--- src/rtl/lsu_pkg.sv ---
// lsu_pkg: state encoding, access sizes and RAM bound shared by the load/store unit.
package lsu_pkg;

    typedef enum logic [1:0] {
        LSU_IDLE,
        LSU_ACCESS,
        LSU_WAIT,
        LSU_DONE
    } lsu_state_e;

    localparam logic [2:0]  SIZE_BYTE     = 3'd1;
    localparam logic [2:0]  SIZE_WORD     = 3'd2;
    localparam logic [11:0] RAM_LAST_ADDR = 12'hFFF;

    // A word's second byte must still fall inside the 4 KiB RAM window.
    function automatic logic lsu_legal(input logic [2:0] size, input logic [11:0] addr);
        return size == SIZE_BYTE || (size == SIZE_WORD && addr != RAM_LAST_ADDR);
    endfunction

endpackage

--- src/rtl/lsu_extend.sv ---
// lsu_extend: widens RAM read data to 16 bits for byte or word loads.
// LSU_SIGN_EXT_EN enables sign extension of signed byte loads; otherwise bytes are zero-extended.
module lsu_extend
    import lsu_pkg::*;
(
    input  logic [15:0] raw_i,
    input  logic [2:0]  size_i,
    input  logic        signed_i,
    output logic [15:0] ext_o
);

    logic fill;

`ifdef LSU_SIGN_EXT_EN
    assign fill = signed_i & raw_i[7];
`else
    logic unused_signed;
    assign unused_signed = signed_i;
    assign fill = 1'b0;
`endif

    assign ext_o = size_i == SIZE_WORD ? raw_i : {{8{fill}}, raw_i[7:0]};

endmodule

--- src/rtl/lsu.sv ---
// lsu: single-outstanding load/store unit between the core and the byte-addressed data RAM.
// Build option LSU_SIGN_EXT_EN (handled in lsu_extend) enables sign-extended byte loads.
module lsu
    import lsu_pkg::*;
(
    input  logic        I_clk,
    input  logic        I_reset,
    input  logic        I_req,
    input  logic        I_write,
    input  logic [2:0]  I_size,
    input  logic        I_signed,
    input  logic [15:0] I_addr,
    input  logic [15:0] I_data,
    output logic        O_ready,
    output logic        O_done,
    output logic        O_error,
    output logic [15:0] O_data,
    output logic        O_ram_enable,
    output logic [2:0]  O_ram_size,
    output logic        O_ram_write,
    output logic [15:0] O_ram_addr,
    output logic [15:0] O_ram_data,
    input  logic [15:0] I_ram_data
);

    lsu_state_e  state_q;
    logic        ready_q, done_q, error_q, enable_q;
    logic        write_q, signed_q;
    logic [2:0]  size_q;
    logic [15:0] addr_q, wdata_q, rdata_q;
    logic [15:0] ext_data;

    lsu_extend u_extend (
        .raw_i    (I_ram_data),
        .size_i   (size_q),
        .signed_i (signed_q),
        .ext_o    (ext_data)
    );

    always_ff @(posedge I_clk) begin
        if (I_reset) begin
            state_q  <= LSU_IDLE;
            ready_q  <= 1'b1;
            done_q   <= 1'b0;
            error_q  <= 1'b0;
            enable_q <= 1'b0;
            write_q  <= 1'b0;
            signed_q <= 1'b0;
            size_q   <= 3'd0;
            addr_q   <= 16'd0;
            wdata_q  <= 16'd0;
            rdata_q  <= 16'd0;
        end else begin
            case (state_q)
                LSU_IDLE: if (I_req) begin
                    write_q  <= I_write;
                    size_q   <= I_size;
                    signed_q <= I_signed;
                    addr_q   <= I_addr;
                    wdata_q  <= I_data;
                    ready_q  <= 1'b0;
                    if (lsu_legal(I_size, I_addr[11:0])) begin
                        state_q  <= LSU_ACCESS;
                        enable_q <= 1'b1;
                    end else begin
                        state_q <= LSU_DONE;
                        done_q  <= 1'b1;
                        error_q <= 1'b1;
                    end
                end
                LSU_ACCESS: begin
                    enable_q <= 1'b0;
                    state_q  <= write_q ? LSU_DONE : LSU_WAIT;
                    done_q   <= write_q;
                end
                LSU_WAIT: begin
                    rdata_q <= ext_data;
                    state_q <= LSU_DONE;
                    done_q  <= 1'b1;
                end
                default: begin
                    done_q  <= 1'b0;
                    error_q <= 1'b0;
                    ready_q <= 1'b1;
                    state_q <= LSU_IDLE;
                end
            endcase
        end
    end

    assign O_ready      = ready_q;
    assign O_done       = done_q;
    assign O_error      = error_q;
    assign O_data       = rdata_q;
    assign O_ram_enable = enable_q;
    assign O_ram_size   = size_q;
    assign O_ram_write  = write_q;
    assign O_ram_addr   = addr_q;
    assign O_ram_data   = wdata_q;

endmodule
--- config.mk ---
export PLATFORM = ihp-sg13g2
export DESIGN_NAME = lsu
export DESIGN_NICKNAME = d
export VERILOG_FILES = /design/src/rtl/lsu_pkg.sv /design/src/rtl/lsu_extend.sv /design/src/rtl/lsu.sv
export SDC_FILE = /design/constraint.sdc
export NUM_CORES = 1
export LEC_CHECK = 0
export ABC_CLOCK_PERIOD_IN_PS = 860
export BUFFER_PORTS_ARGS = -buffer_cell sg13g2_buf_2
export CORE_MARGIN = 24
export CORE_UTILIZATION = 44
export DETAILED_ROUTE_END_ITERATION = 16
export MAX_ROUTING_LAYER = Metal4
export PLACE_DENSITY = 0.82
export SLEW_MARGIN = 10
export SYNTH_ARGS = -nofsm -noshare
export SYNTH_HDL_FRONTEND = slang
export SYNTH_SLANG_ARGS = --single-unit
--- constraint.sdc ---
create_clock -name I_clk -period 0.86 [get_ports I_clk]
set_input_delay 0.086 -clock I_clk [delete_from_list [all_inputs] [get_ports I_clk]]
set_output_delay 0.086 -clock I_clk [all_outputs]
set_load 0.02 [all_outputs]
--- ihp-sg13g2_excerpts/config.mk ---
# From ihp-sg13g2/config.mk (excerpt)
# A value set with ?= is a default, which the design's own settings replace.
export DONT_USE_CELLS += \
sg13g2_lgcp_1 \
sg13g2_sighold \
sg13g2_slgcp_1 \
sg13g2_dfrbp_2
export CORE_MARGIN ?= 17.5
export PLACE_DENSITY ?= 0.65
export MIN_ROUTING_LAYER    ?= Metal2
export MAX_ROUTING_LAYER    ?= Metal5
--- ihp-sg13g2_excerpts/tech.lef ---
# From ihp-sg13g2/lef/sg13g2_tech.lef (excerpt)
LAYER Metal1
  TYPE ROUTING ;
  DIRECTION HORIZONTAL ;
  PITCH 0.42 ;
  WIDTH 0.16 ;
END Metal1
LAYER Metal2
  TYPE ROUTING ;
  DIRECTION VERTICAL ;
  PITCH 0.48 ;
  WIDTH 0.20 ;
END Metal2
LAYER Metal3
  TYPE ROUTING ;
  DIRECTION HORIZONTAL ;
  PITCH 0.42 ;
  WIDTH 0.20 ;
END Metal3
LAYER Metal4
  TYPE ROUTING ;
  DIRECTION VERTICAL ;
  PITCH 0.48 ;
  WIDTH 0.20 ;
END Metal4
LAYER Metal5
  TYPE ROUTING ;
  DIRECTION HORIZONTAL ;
  PITCH 0.42 ;
  WIDTH 0.20 ;
END Metal5
# From ihp-sg13g2/lef/sg13g2_stdcell.lef (excerpt)
SITE CoreSite
  CLASS CORE ;
  SIZE 0.48 BY 3.78 ;
END CoreSite
--- ihp-sg13g2_excerpts/setRC.tcl ---
# From ihp-sg13g2/setRC.tcl (excerpt)
# kohm/um and pF/um, for estimates until the routed wires are extracted.
set_layer_rc -layer Metal2 -resistance 2.53519E-03 -capacitance 1.69121E-04
set_layer_rc -layer Metal3 -resistance 1.54329E-03 -capacitance 1.82832E-04
set_layer_rc -layer Metal4 -resistance 6.31424E-04 -capacitance 1.66454E-04
set_layer_rc -layer Metal5 -resistance 6.84051E-04 -capacitance 8.57431E-05
set_wire_rc -signal -resistance 2.07259E-03 -capacitance 1.73072E-04
set_wire_rc -clock -resistance 2.48603E-03 -capacitance 1.44812E-04
--- ihp-sg13g2_excerpts/cells.lib ---
/* An excerpt, not the whole library; the values are those that the flow read. It holds, for a
   selection of cell families, the type with the most total area after synthesis of run 1. Some
   cells of the worst setup path after layout of run 1 are included. Delay tables are given for some
   arcs of that path. Other cells, attributes and tables are omitted. */
/* ihp-sg13g2/lib/sg13g2_stdcell_typ_1p20V_25C.lib */
library (sg13g2_stdcell_typ_1p20V_25C) {
  delay_model : table_lookup;
  capacitive_load_unit (1,pf);
  leakage_power_unit : "1pW";
  time_unit : "1ns";
  voltage_unit : "1V";
  input_threshold_pct_fall : 50;
  input_threshold_pct_rise : 50;
  nom_temperature : 25;
  nom_voltage : 1.2;
  output_threshold_pct_fall : 50;
  output_threshold_pct_rise : 50;
  slew_lower_threshold_pct_fall : 20;
  slew_lower_threshold_pct_rise : 20;
  slew_upper_threshold_pct_fall : 80;
  slew_upper_threshold_pct_rise : 80;
  operating_conditions (sg13g2_stdcell_typ_1p20V_25C) {
    process : 1;
    temperature : 25;
    voltage : 1.2;
  }
  lu_table_template (TIMING_DELAY_7x7ds1) {
    variable_1 : input_net_transition;
    variable_2 : total_output_net_capacitance;
  }
  cell (sg13g2_a21oi_1) {
    area : 9.072;
    cell_leakage_power : 114.477;
    pin (Y) {
      direction : "output";
      function : "!((A1*A2)+B1)";
    }
    pin (A1) {
      direction : "input";
      capacitance : 0.00301392;
    }
    pin (A2) {
      direction : "input";
      capacitance : 0.00304949;
    }
    pin (B1) {
      direction : "input";
      capacitance : 0.00287829;
    }
  }
  cell (sg13g2_a21oi_2) {
    area : 14.5152;
    pin (Y) {
      direction : "output";
      function : "!((A1*A2)+B1)";
      timing () {
        related_pin : "A1";
        timing_sense : negative_unate;
        timing_type : combinational;
        cell_rise (TIMING_DELAY_7x7ds1) {
          index_1 ("0.0186, 0.0966, 0.174, 0.3294, 0.6408, 1.263, 2.5074");
          index_2 ("0.001, 0.0468, 0.078, 0.1296, 0.216, 0.36, 0.6");
          values ( \
            "0.0426892, 0.17852, 0.269002, 0.418546, 0.668609, 1.08553, 1.78121", \
            "0.0672979, 0.210893, 0.301835, 0.45173, 0.702437, 1.11971, 1.81559", \
            "0.0802396, 0.238021, 0.330107, 0.480263, 0.7311, 1.14825, 1.84389", \
            "0.0951889, 0.285704, 0.384, 0.537452, 0.789222, 1.20678, 1.90207", \
            "0.110399, 0.361723, 0.476112, 0.64425, 0.905577, 1.32634, 2.02224", \
            "0.124845, 0.46811, 0.612654, 0.813549, 1.10723, 1.55231, 2.25791", \
            "0.1438, 0.608124, 0.804323, 1.06648, 1.4228, 1.93615, 2.69882" \
          );
        }
      }
    }
    pin (A1) {
      direction : "input";
      capacitance : 0.00581304;
    }
    pin (A2) {
      direction : "input";
      capacitance : 0.00608028;
    }
    pin (B1) {
      direction : "input";
      capacitance : 0.00564011;
    }
  }
  cell (sg13g2_buf_8) {
    area : 23.5872;
    cell_leakage_power : 692.69;
    pin (X) {
      direction : "output";
      function : "A";
    }
    pin (A) {
      direction : "input";
      capacitance : 0.00856578;
    }
  }
  cell (sg13g2_dfrbpq_1) {
    area : 48.9888;
    cell_leakage_power : 510.516;
    pin (Q) {
      direction : "output";
      function : "IQ";
    }
    pin (CLK) {
      direction : "input";
      capacitance : 0.00276968;
    }
    pin (D) {
      direction : "input";
      capacitance : 0.00141962;
    }
    pin (RESET_B) {
      direction : "input";
      capacitance : 0.00508666;
    }
    ff (IQ,IQN) {
      clear : "RESET_B'";
      clocked_on : "CLK";
      next_state : "D";
    }
  }
  cell (sg13g2_nand2_1) {
    area : 7.2576;
    cell_leakage_power : 81.2456;
    pin (Y) {
      direction : "output";
      function : "!(A*B)";
      timing () {
        related_pin : "B";
        timing_sense : negative_unate;
        timing_type : combinational;
        cell_fall (TIMING_DELAY_7x7ds1) {
          index_1 ("0.0186, 0.0966, 0.174, 0.3294, 0.6408, 1.263, 2.5074");
          index_2 ("0.001, 0.0234, 0.039, 0.0648, 0.108, 0.18, 0.3");
          values ( \
            "0.0350609, 0.128175, 0.191859, 0.297118, 0.473446, 0.766725, 1.25585", \
            "0.0596944, 0.16506, 0.229528, 0.335047, 0.5114, 0.805367, 1.2942", \
            "0.0739712, 0.196359, 0.264002, 0.370969, 0.547623, 0.84148, 1.33094", \
            "0.0923331, 0.247586, 0.323694, 0.43819, 0.618674, 0.913244, 1.40263", \
            "0.116725, 0.327295, 0.421046, 0.55329, 0.750662, 1.05624, 1.54838", \
            "0.151386, 0.445147, 0.56843, 0.735453, 0.970356, 1.31214, 1.83084", \
            "0.202186, 0.606791, 0.781096, 1.00635, 1.30755, 1.72415, 2.31785" \
          );
        }
      }
    }
    pin (A) {
      direction : "input";
      capacitance : 0.00288593;
    }
    pin (B) {
      direction : "input";
      capacitance : 0.00297812;
    }
  }
  cell (sg13g2_nor2_1) {
    area : 7.2576;
    cell_leakage_power : 82.9235;
    pin (Y) {
      direction : "output";
      function : "!(A+B)";
    }
    pin (A) {
      direction : "input";
      capacitance : 0.00304068;
    }
    pin (B) {
      direction : "input";
      capacitance : 0.00291906;
    }
  }
  cell (sg13g2_nor2_2) {
    area : 10.8864;
    pin (Y) {
      direction : "output";
      function : "!(A+B)";
      timing () {
        related_pin : "B";
        timing_sense : negative_unate;
        timing_type : combinational;
        cell_rise (TIMING_DELAY_7x7ds1) {
          index_1 ("0.0186, 0.0966, 0.174, 0.3294, 0.6408, 1.263, 2.5074");
          index_2 ("0.001, 0.0234, 0.039, 0.0648, 0.108, 0.18, 0.3");
          values ( \
            "0.0310609, 0.0993172, 0.144975, 0.219761, 0.344584, 0.552478, 0.899323", \
            "0.0515849, 0.133242, 0.179925, 0.255235, 0.380412, 0.588677, 0.935714", \
            "0.062146, 0.161613, 0.212425, 0.289809, 0.415365, 0.623506, 0.970105", \
            "0.0767924, 0.204997, 0.266687, 0.354271, 0.486423, 0.696637, 1.04305", \
            "0.0960221, 0.26652, 0.346924, 0.456857, 0.612191, 0.839146, 1.19266", \
            "0.121341, 0.34647, 0.454533, 0.599503, 0.797765, 1.07213, 1.46405", \
            "0.153764, 0.45101, 0.594452, 0.790402, 1.05603, 1.41106, 1.90204" \
          );
        }
      }
    }
    pin (A) {
      direction : "input";
      capacitance : 0.00580332;
    }
    pin (B) {
      direction : "input";
      capacitance : 0.00560432;
    }
  }
}
The excerpt's cells in the synthesized netlist of run 1
{"cell_type": "dfrbpq_1", "n": 58, "area_um2": 2841.4}
{"cell_type": "nand2_1", "n": 95, "area_um2": 689.5}
{"cell_type": "a21oi_1", "n": 49, "area_um2": 444.5}
{"cell_type": "buf_8", "n": 4, "area_um2": 94.3}
{"cell_type": "nor2_1", "n": 10, "area_um2": 72.6}
{"cell_type": "nor2_2", "n": 1, "area_um2": 10.9}
{"cell_type": "types not in the excerpt (19)", "n": 51, "area_um2": 486.0}
{"cell_type": "all cells", "n": 268, "area_um2": 4639.1}

Worst setup path after layout of run 1, arc by arc
Loads are pin plus wire capacitance. Wire resistance can move a delay away from a plain table lookup.
{"block": "layout_path_start", "path_kind": "flip-flop to flip-flop", "launch_clk_at_ns": 0.3249}
{"cell_type": "dfrbpq_2", "pins": "CLK -> Q", "edges": "rise -> fall", "wire_delay_in_ns": 0.0000, "input_slew_ns": 0.0305, "fanout": 4, "load_pF": 0.0201, "arc_delay_ns": 0.1984, "t_out_ns": 0.5234}
{"cell_type": "nor2_2", "pins": "B -> Y", "edges": "fall -> rise", "wire_delay_in_ns": 0.0002, "input_slew_ns": 0.0434, "fanout": 3, "load_pF": 0.0096, "arc_delay_ns": 0.0655, "t_out_ns": 0.5891}
{"cell_type": "and2_2", "pins": "A -> X", "edges": "rise -> rise", "wire_delay_in_ns": 0.0001, "input_slew_ns": 0.0591, "fanout": 2, "load_pF": 0.0285, "arc_delay_ns": 0.1477, "t_out_ns": 0.7369}
{"cell_type": "buf_16", "pins": "A -> X", "edges": "rise -> rise", "wire_delay_in_ns": 0.0003, "input_slew_ns": 0.0737, "fanout": 8, "load_pF": 0.0954, "arc_delay_ns": 0.1010, "t_out_ns": 0.8382}
{"cell_type": "buf_16", "pins": "A -> X", "edges": "rise -> rise", "wire_delay_in_ns": 0.0005, "input_slew_ns": 0.0381, "fanout": 7, "load_pF": 0.0385, "arc_delay_ns": 0.0728, "t_out_ns": 0.9115}
{"cell_type": "nand2_1", "pins": "B -> Y", "edges": "rise -> fall", "wire_delay_in_ns": 0.0001, "input_slew_ns": 0.0240, "fanout": 1, "load_pF": 0.0099, "arc_delay_ns": 0.0741, "t_out_ns": 0.9857}
{"cell_type": "a21oi_2", "pins": "A1 -> Y", "edges": "fall -> rise", "wire_delay_in_ns": 0.0001, "input_slew_ns": 0.0671, "fanout": 1, "load_pF": 0.0039, "arc_delay_ns": 0.0668, "t_out_ns": 1.0526}
{"block": "layout_path_end", "arrival_time_ns": 1.0526, "required_time_ns": 1.0661, "path_slack_ns": 0.0135}

==> summary.md, run 1 <==
| Metric | Value |
|---|---|
| Clk pin slew, worst setup/hold paths | 0.03 ns |
| Final Max Slew Viols | 0 |
| Cell Rows | 26 |
| Post-DR wirelength/cell | 26.8 um |
| Initial drt markers | 202 |
| Placeable Area | 10,000 um2 |
| Distinct cells, synth | 25 |
| CP max-delay cell | dfrbpq_2 |
| Antenna cell count | 0 |
| Critical path cell sequence | nor2_2 > and2_2 > buf_16 > buf_16 > nand2_1 > a21oi_2 |
| # Taps | 0 |
| Die area | 22,700 um2 |
| WP buf/inv | 2 |
| Peak supply drop | 7.58 mV |
| Hold path endpoint | O_done |
| Register bit total from synthesis | 58 |
| Max clock buf depth | 2 |
| WL Metal3 | 5.77 mm |
| Clock Latency Late Sink | 0.33 ns |
| DP Cell Count | 453 |
| Nature of the critical path endpoint | flop |
| Reg-to-reg endpoint | O_ram_data[9] |
| RSZ-0062 raised after global routing | true |
| Util after Layout | 80.3% |
| Overall Global Routing Usage | 11.2% |
| Outcome | finished with violations |
| Worst hold stages | 6 |
| CP most frequent cell | buf_16 |
| DRT Pass-1 Iters | 4 |
| TritonCTS clock tree | done |
| Fin crit share | 98.4% |
| Worst reg-to-reg path cell count | 6 |
| Antenna-violating nets left | 0 |
| Register area share after synthesis | 61.2% |
| Worst Skew | 0.00305 ns |
| Leakage | 0.202 uW |
| Metal4 wire len | 618 um |
| Non-Filler Instances | 543 |
| Data required time of the critical path | 1.07 ns |
| WL Metal2 | 8.15 mm |
| Max frequency | 1.18 GHz |
| Sink Count | 58 |
| Starting Density | 46.2% |
| Port bufs | 110 |
| Max-cap violations | 0 |
| Area delta synth->final | 73.9% |
| Vias in the first global route | 2,781 |
| Via/cell ratio | 5.07 |
| I/O pin cnt | 112 |
| CP startpoint kind | flop |
| P per Cell Area | 938 nW/um2 |
| Crit path DAT | 1.05 ns |
| Synth Warn # | 1 |
| Largest net degree at the start of global routing | 17 |
| Hold Fails Final Rpt | 0 |
| Crit-path leading delay family | simple AND/OR/NAND/NOR gates |
| Reg2reg setup slack | 0.01 ns |
| Avg Cell Area, Syn | 17.3 um2 |
| Via Count | 2,754 |
| Fin nets | 586 |
| CTS H-tree depth | 4 |
| Final HPWL DP | 9.23 mm |
| CP max stage delay | 0.20 ns |
| Max-fanout violation count | 1 |
| Setup violators final | 0 |
| RR Startpoint | state_q[1] |
| Global-route wire length before repair | 19.6 mm |
| Metal2 Use GR | 21.3% |
| Failing checks | fanout limit |
| RD Place Congestion | 0.686 |
| DIE HEIGHT | 151 um |
| Stages on the worst setup path | 6 |
| Die width | 151 um |
| Initial antenna violation count | 0 |
| Mapped Area | 4640 um2 |
| TritonCTS buffer count | 17 |
| DRC | 0 |
| Final min period | 0.846 ns |
| Total wire length | 14.5 mm |
| CP max FO | 8 |
| Slew HR | 89.6% |
| Total congestion overflow | 0 |
| Root buffer selected by CTS | buf_4 |
| Layout cell share with drive strength beyond 1 | 37.8% |
| Most Crowded Layer GR | Metal2 |
| Metal4 usage in global routing | 0.103% |
| Hold wc startpoint | I_addr[6] |
| GR Metal3 Demand/Resource | 11.9% |
| Worst slew pin tran | 0.262 ns |
| Hold Crit Class | in2reg |
| Setup CP Type | reg2reg |
| Post-Syn Instances | 268 |
==> worst max-delay path by stage <==
stage	end	startpoint	slack (ns)
floorplan	O_data[10]	state_q[0]	-0.02
global placement	O_ram_enable	I_addr[11]	-0.009
detailed placement	O_ram_data[1]	state_q[1]	-0.01
CTS	O_ram_data[6]	state_q[1]	0.0005
global route	O_ram_data[9]	state_q[1]	-0.04
finish	O_ram_data[9]	state_q[1]	0.01
==> registers in the layout (all words and copies together), names as in the netlist <==
register / count
O_data: 16
O_done: 1
O_error: 1
O_ram_addr: 16
O_ram_data: 16
O_ram_enable: 1
O_ram_size: 3
O_ram_write: 1
O_ready: 1
state_q: 2
==> worst reg2reg max path, stage delays in order (launching register included) <==
cell and delay [ns]:
dfrbpq_2 0.20, nor2_2 0.07, and2_2 0.15, buf_16 0.10, buf_16 0.07, nand2_1 0.07, a21oi_2 0.07
==> layer usage <==
metal   vias up  part of all wire, %
Metal5        -                    0
Metal1     1415                    -
Metal3      100                   40
Metal4        0                  4.3
Metal2     1239                   56
==> through the flow <==
stage	TNS (ns)	instance area, um2	total power, uW	hold WS (ns)	setup slack [ns]
after floorplan	-0.169	5060	4450	0.191	-0.0211
after global placement	-0.0142	6250	4800	0.256	-0.00945
after detailed placement	-0.0747	6250	4830	0.264	-0.0137
after CTS	0	7660	7380	0.173	0.000524
after global routing	-0.644	8070	7830	0.197	-0.0417
final	0	8070	7570	0.202	0.0135
==> layout make-up <==
class	count	area (um2)
sequential	58	2840
timing repair buffer	203	2500
fill	381	1980
multi-input combinational	186	1780
clock buffer	26	457
tie	58	421
clock inverter	6	32.7
inverter	6	32.7
==> Yosys cell counts <==
master    number  area (um2)
o21ai_1        7        63.5
nor4_2         1        21.8
nand4_1        1        10.9
inv_1          6        32.7
and3_1         1        12.7
a21o_1         1        12.7
nand3_1        2        18.1
tiehi          1        7.26
nor2_2         1        10.9
nor3_1         1        9.07
xor2_1         1        14.5
nor2_1        10        72.6
nand2_1       95         689
a21oi_1       49         445
dfrbpq_1      58        2840
buf_2          4        36.3
buf_1          7        50.8
nor4_1         1        10.9
nor2b_1        3        27.2
nand2b_1       2        18.1
a22oi_1        8        86.8
nand2b_2       1        14.5
buf_4          2        29.0
buf_8          4        94.3
and2_1         1        9.07
==> power breakdown <==
| part | switching [uW] | internal [uW] | total [uW] |
|---|---|---|---|
| Combinational | 592 | 615 | 1210 |
| Clock | 856 | 1540 | 2390 |
| Sequential | 74.3 | 3890 | 3970 |
| Total | 1520 | 6050 | 7570 |
==> layout by cell type, fill, tap and decap left out, types with 4 or more instances in the layout <==
cell type | netlist | final
buf_2 | 4 | 113
nand2_1 | 95 | 69
tiehi | 1 | 58
dfrbpq_1 | 58 | 56
dlygate4sd3_1 | 0 | 54
buf_1 | 7 | 27
a21oi_1 | 49 | 26
nand2_2 | 0 | 26
buf_8 | 4 | 25
a21oi_2 | 0 | 23
inv_1 | 6 | 12
nor2_1 | 10 | 9
a22oi_1 | 8 | 8
o21ai_1 | 7 | 7
buf_4 | 2 | 6
buf_16 | 0 | 4
==> what timing repair did <==
action | 4_1_cts | 5_1_grt
hold endpoints to repair | 55 | 0
resized for setup | 8 | 62
hold buffers | 54 | 0
setup buffers | 0 | 4
endpoints found under the setup margin | 26 | 42
pin swaps | 1 | 21
==> logic make-up after synthesis <==
group | synth area share [%]
buffers and inverters | 5.24
XOR/XNOR | 0.313
AO/OA/AOI/OAI | 13.1
AND/OR/NAND/NOR | 19.9
flip-flops | 61.2
other | 0.156
Note: power is estimated with default switching activity, not from simulation.
==> run 2, diff against run 1 <==
- ABC_AREA: unset -> 1
- CORE_UTILIZATION: 44 -> 45
- MAX_ROUTING_LAYER: Metal4 -> unset
- PLACE_DENSITY: 0.82 -> 0.83
==> run 2 against run 1 <==
The flow finishes with violations (fanout limit, setup timing). Design area increased by 1.4%. Flip-flop and latch count unchanged. Non-clock buffer count increased by 24. Sequential share of layout area decreased by 0.48 points. Global-route usage decreased by 2.8 points. Largest cell class unchanged.
==> summary.md, run 2 <==
| Metric | Value |
|---|---|
| Initial drt markers | 275 (+36%) |
| Placeable Area | 10,000 um2 (-0.47%) |
| CP max-delay cell | dfrbpq_2 |
| Leakage | 0.199 uW (-1.2%) |
| Clk pin slew, worst setup/hold paths | 0.03 ns (about the same) |
| Psw | 1740 uW (+14%) |
| Die area | 22,500 um2 (-0.87%) |
| Reg-to-reg endpoint | O_ram_addr[10] |
| Post-Route Setup TNS | -1.30 ns (-1.30 ns) |
| P per Cell Area | 982 nW/um2 (+4.7%) |
| WP buf/inv | 3 (+1) |
| Max frequency | 1.01 GHz (-14%) |
| Initial antenna violation count | 0 (unchanged) |
| Compound-Gate Fraction of Synth Area | 21.1% (+8.0 points) |
| Antenna-violating nets left | 0 (unchanged) |
| Post-synthesis mux area share | 0% (unchanged) |
| RR Startpoint | state_q[1] |
| RSZ-0062 raised after global routing | true |
| Total wire length | 14.6 mm (+0.50%) |
| Fin nets | 621 (+6.0%) |
| Global-route wire length before repair | 19.9 mm (+1.6%) |
| Final Max Slew Viols | 0 (unchanged) |
| Dominant cell type by area after synthesis | dfrbpq_1 |
| DRT Pass-1 Iters | 4 (unchanged) |
| Total congestion overflow | 0 (unchanged) |
| Hold slack | 0.0207 ns (-0.182 ns) |
| Sink Count | 58 (unchanged) |
| Layout cell share with drive strength beyond 1 | 31.5% (-6.3 points) |
| Final min period | 0.987 ns (+0.141 ns) |
| Hold Crit Class | in2reg |
| Via Count | 2,856 (+3.7%) |
| CP max stage delay | 0.18 ns (-0.02 ns) |
| Setup violators final | 40 (+40) |
| Seq pwr share | 52.1% (-0.3 points) |
| WL Metal2 | 8.10 mm (-0.66%) |
| Register area share after synthesis | 60.7% (-0.60 points) |
| Setup CP Type | reg2reg |
| TritonCTS buffer count | 17 (unchanged) |
| Max clock buf depth | 2 (unchanged) |
| Hold path endpoint | O_ram_size[2] |
| CP max FO | 8 (unchanged) |
| Hold Fails Final Rpt | 0 (unchanged) |
| Nature of the critical path endpoint | flop |
| Largest family of logic cells by synthesized area | compound AO/OA/AOI/OAI gates |
| Port bufs | 110 (unchanged) |
| Commonest non-fill, non-tap cell in the layout | buf_2 |
| Post-synth top area share | 60.7% (-0.60 points) |
| Final HPWL DP | 9.16 mm (-0.73%) |
| CTS H-tree depth | 4 (unchanged) |
| Hold wc startpoint | I_size[2] |
| CP most frequent cell | nor2_2 |
| Die width | 150 um (-0.43%) |
| Largest net degree at the start of global routing | 17 (unchanged) |
| Worst reg-to-reg path cell count | 7 (+1) |
| Synth Warn # | 1 (unchanged) |
| Overall Global Routing Usage | 8.34% (-2.8 points) |
| Avg Cell Area, Syn | 16.9 um2 (-2.7%) |
| Reg2reg setup slack | -0.13 ns (-0.14 ns) |
| Max-cap violations | 0 (unchanged) |
| Xor/xnor share of the synthesized area | 0% (-0.31 points) |
| Failing checks | fanout limit, setup timing |
| DRC | 0 (unchanged) |
| Final worst setup slack | -0.127 ns (-0.141 ns) |
| Main synth FF type | dfrbpq_1 |
| Distinct cells, synth | 19 (-24%) |
| Clock Latency Late Sink | 0.33 ns (about the same) |
| Post-Syn Instances | 278 (+3.7%) |
| Slew HR | 92.7% (+3.1 points) |
| Count leader, synth | dfrbpq_1 |
| Starting Density | 46.8% (+0.67 points) |
| DIE HEIGHT | 150 um (-0.43%) |
| Cell Rows | 26 (unchanged) |
| Data required time of the critical path | 1.03 ns (-0.04 ns) |
| Register bit total from synthesis | 58 (unchanged) |
| Fin crit share | 115% (+16 points) |
| Area delta synth->final | 74.6% |
| Peak supply drop | 7.20 mV (-5.0%) |
| Antenna cell count | 0 (unchanged) |
| Mapped Area | 4680 um2 (+0.98%) |
| Util after Layout | 81.8% (+1.5 points) |
| Post-DR wirelength/cell | 25.7 um (-4.1%) |
| Critical path cell sequence | nor2_2 > inv_2 > nor2_2 > buf_2 > buf_8 > o21ai_1 > a21oi_1 |
| Root buffer selected by CTS | buf_4 |
| Max-fanout violation count | 1 (unchanged) |
| Outcome | finished with violations |
| Pint | 6300 uW (+4.2%) |
| WL Metal3 | 5.83 mm (+1.1%) |
| Clock share of power | 28.1% (-3.5 points) |
| Switching Fraction | 21.6% (+1.5 points) |
| Pre-CTS setup slack | -0.134 ns (-0.120 ns) |
| Worst Skew | 0.00610 ns (+0.00304 ns) |
| CP startpoint kind | flop |
| Simple-gate portion of the synthesized area | 7.82% (-12 points) |
| Worst hold stages | 3 (-3) |
| Worst slew pin tran | 0.184 ns (-0.0779 ns) |
| Commonest cells after routing, fill and taps aside | buf_2 (119), tiehi (58), dfrbpq_1 (56) |
| # Taps | 0 (unchanged) |
| TritonCTS clock tree | done |
| Commonest cells post-synth | dfrbpq_1 (58), a21oi_1 (54), o21ai_1 (52), inv_1 (48), nand2_1 (25) |
| Gate power share | 19.9% (+3.9 points) |
| Via/cell ratio | 5.02 (-1.0%) |
| Metal4 wire len | 680 um (+10%) |
| Crit-path leading delay family | buffers and inverters |
| Crit path DAT | 1.16 ns (+0.11 ns) |
| Synth top area cells | dfrbpq_1 (61%), a21oi_1 (10%), o21ai_1 (10%) |
| Vias in the first global route | 2,773 (-0.29%) |
| I/O pin cnt | 112 (unchanged) |
| RD Place Congestion | 0.555 (-19%) |
run 2: kinds of logic (layout without fill, tap and decap cells):
logic type,after synthesis,count (layout)
flip-flops,58,58
AND/OR/NAND/NOR,45,45
buffers and inverters,66,300
other,1,58
AO/OA/AOI/OAI,108,108
run 2: metrics by stage:
| step | std cells | cell area [um2] | power (uW) |
|---|---|---|---|
| floorplan | 335 | 5100 | 4770 |
| global placement | 477 | 6420 | 5290 |
| detailed placement | 479 | 6440 | 5340 |
| CTS | 563 | 7870 | 7780 |
| global route | 569 | 8180 | 8330 |
| finish | 569 | 8180 | 8040 |
run 2: repair_timing:
| item | 4_1_cts | 5_1_grt |
|---|---|---|
| setup buffers | 10 | 7 |
| gates resized for setup | 14 | 29 |
| endpoints found under the hold margin | 53 | 0 |
| setup endpoints to repair | 44 | 55 |
| pin swaps | 5 | 12 |
| hold buffers | 52 | 0 |
run 2: worst max-delay path by stage:
stage	endpoint	startpoint	slack (ns)	depth (start not counted)
final	O_ram_addr[10]	state_q[1]	-0.13	7
after global routing	O_ram_addr[10]	state_q[1]	-0.22	7
after CTS	O_ram_addr[3]	state_q[0]	-0.06	7
after detailed placement	O_data[9]	state_q[1]	-0.13	6
after global placement	O_ram_enable	I_addr[2]	-0.02	11
after floorplan	O_error	state_q[0]	0.07	9
run 2: power by group through the flow:
stage          Combinational (uW)  Clock, uW  Sequential (uW)
4_1_cts                      1370       2240             4170
2_1_floorplan                 422          0             4350
6_report                     1600       2260             4180
3_3_place_gp                 1110          0             4180
3_5_place_dp                 1140          0             4200
5_1_grt                      1710       2410             4210
run 2: worst reg2reg max path, stage by stage, from the launching register on:
cell	delay [ns]
dfrbpq_2	0.18
nor2_2	0.07
inv_2	0.04
nor2_2	0.12
buf_2	0.13
buf_8	0.08
o21ai_1	0.06
a21oi_1	0.14
run 2: cell type report:
type	instances	area (um2)
clock buffers	17	392
clock inverters	6	32.7
fillers	370	1820
inverters	50	287
multi-input cells	153	1390
flip-flops and latches	58	2840
tie cells	58	421
repair buffers	227	2810
run 2: routing by layer:
| layer | track usage (%) | part of all wire (%) |
|---|---|---|
| Metal2 | 22.5 | 55 |
| Metal5 | 0 | 0 |
| Metal3 | 12.1 | 40 |
| Metal4 | 0 | 4.7 |
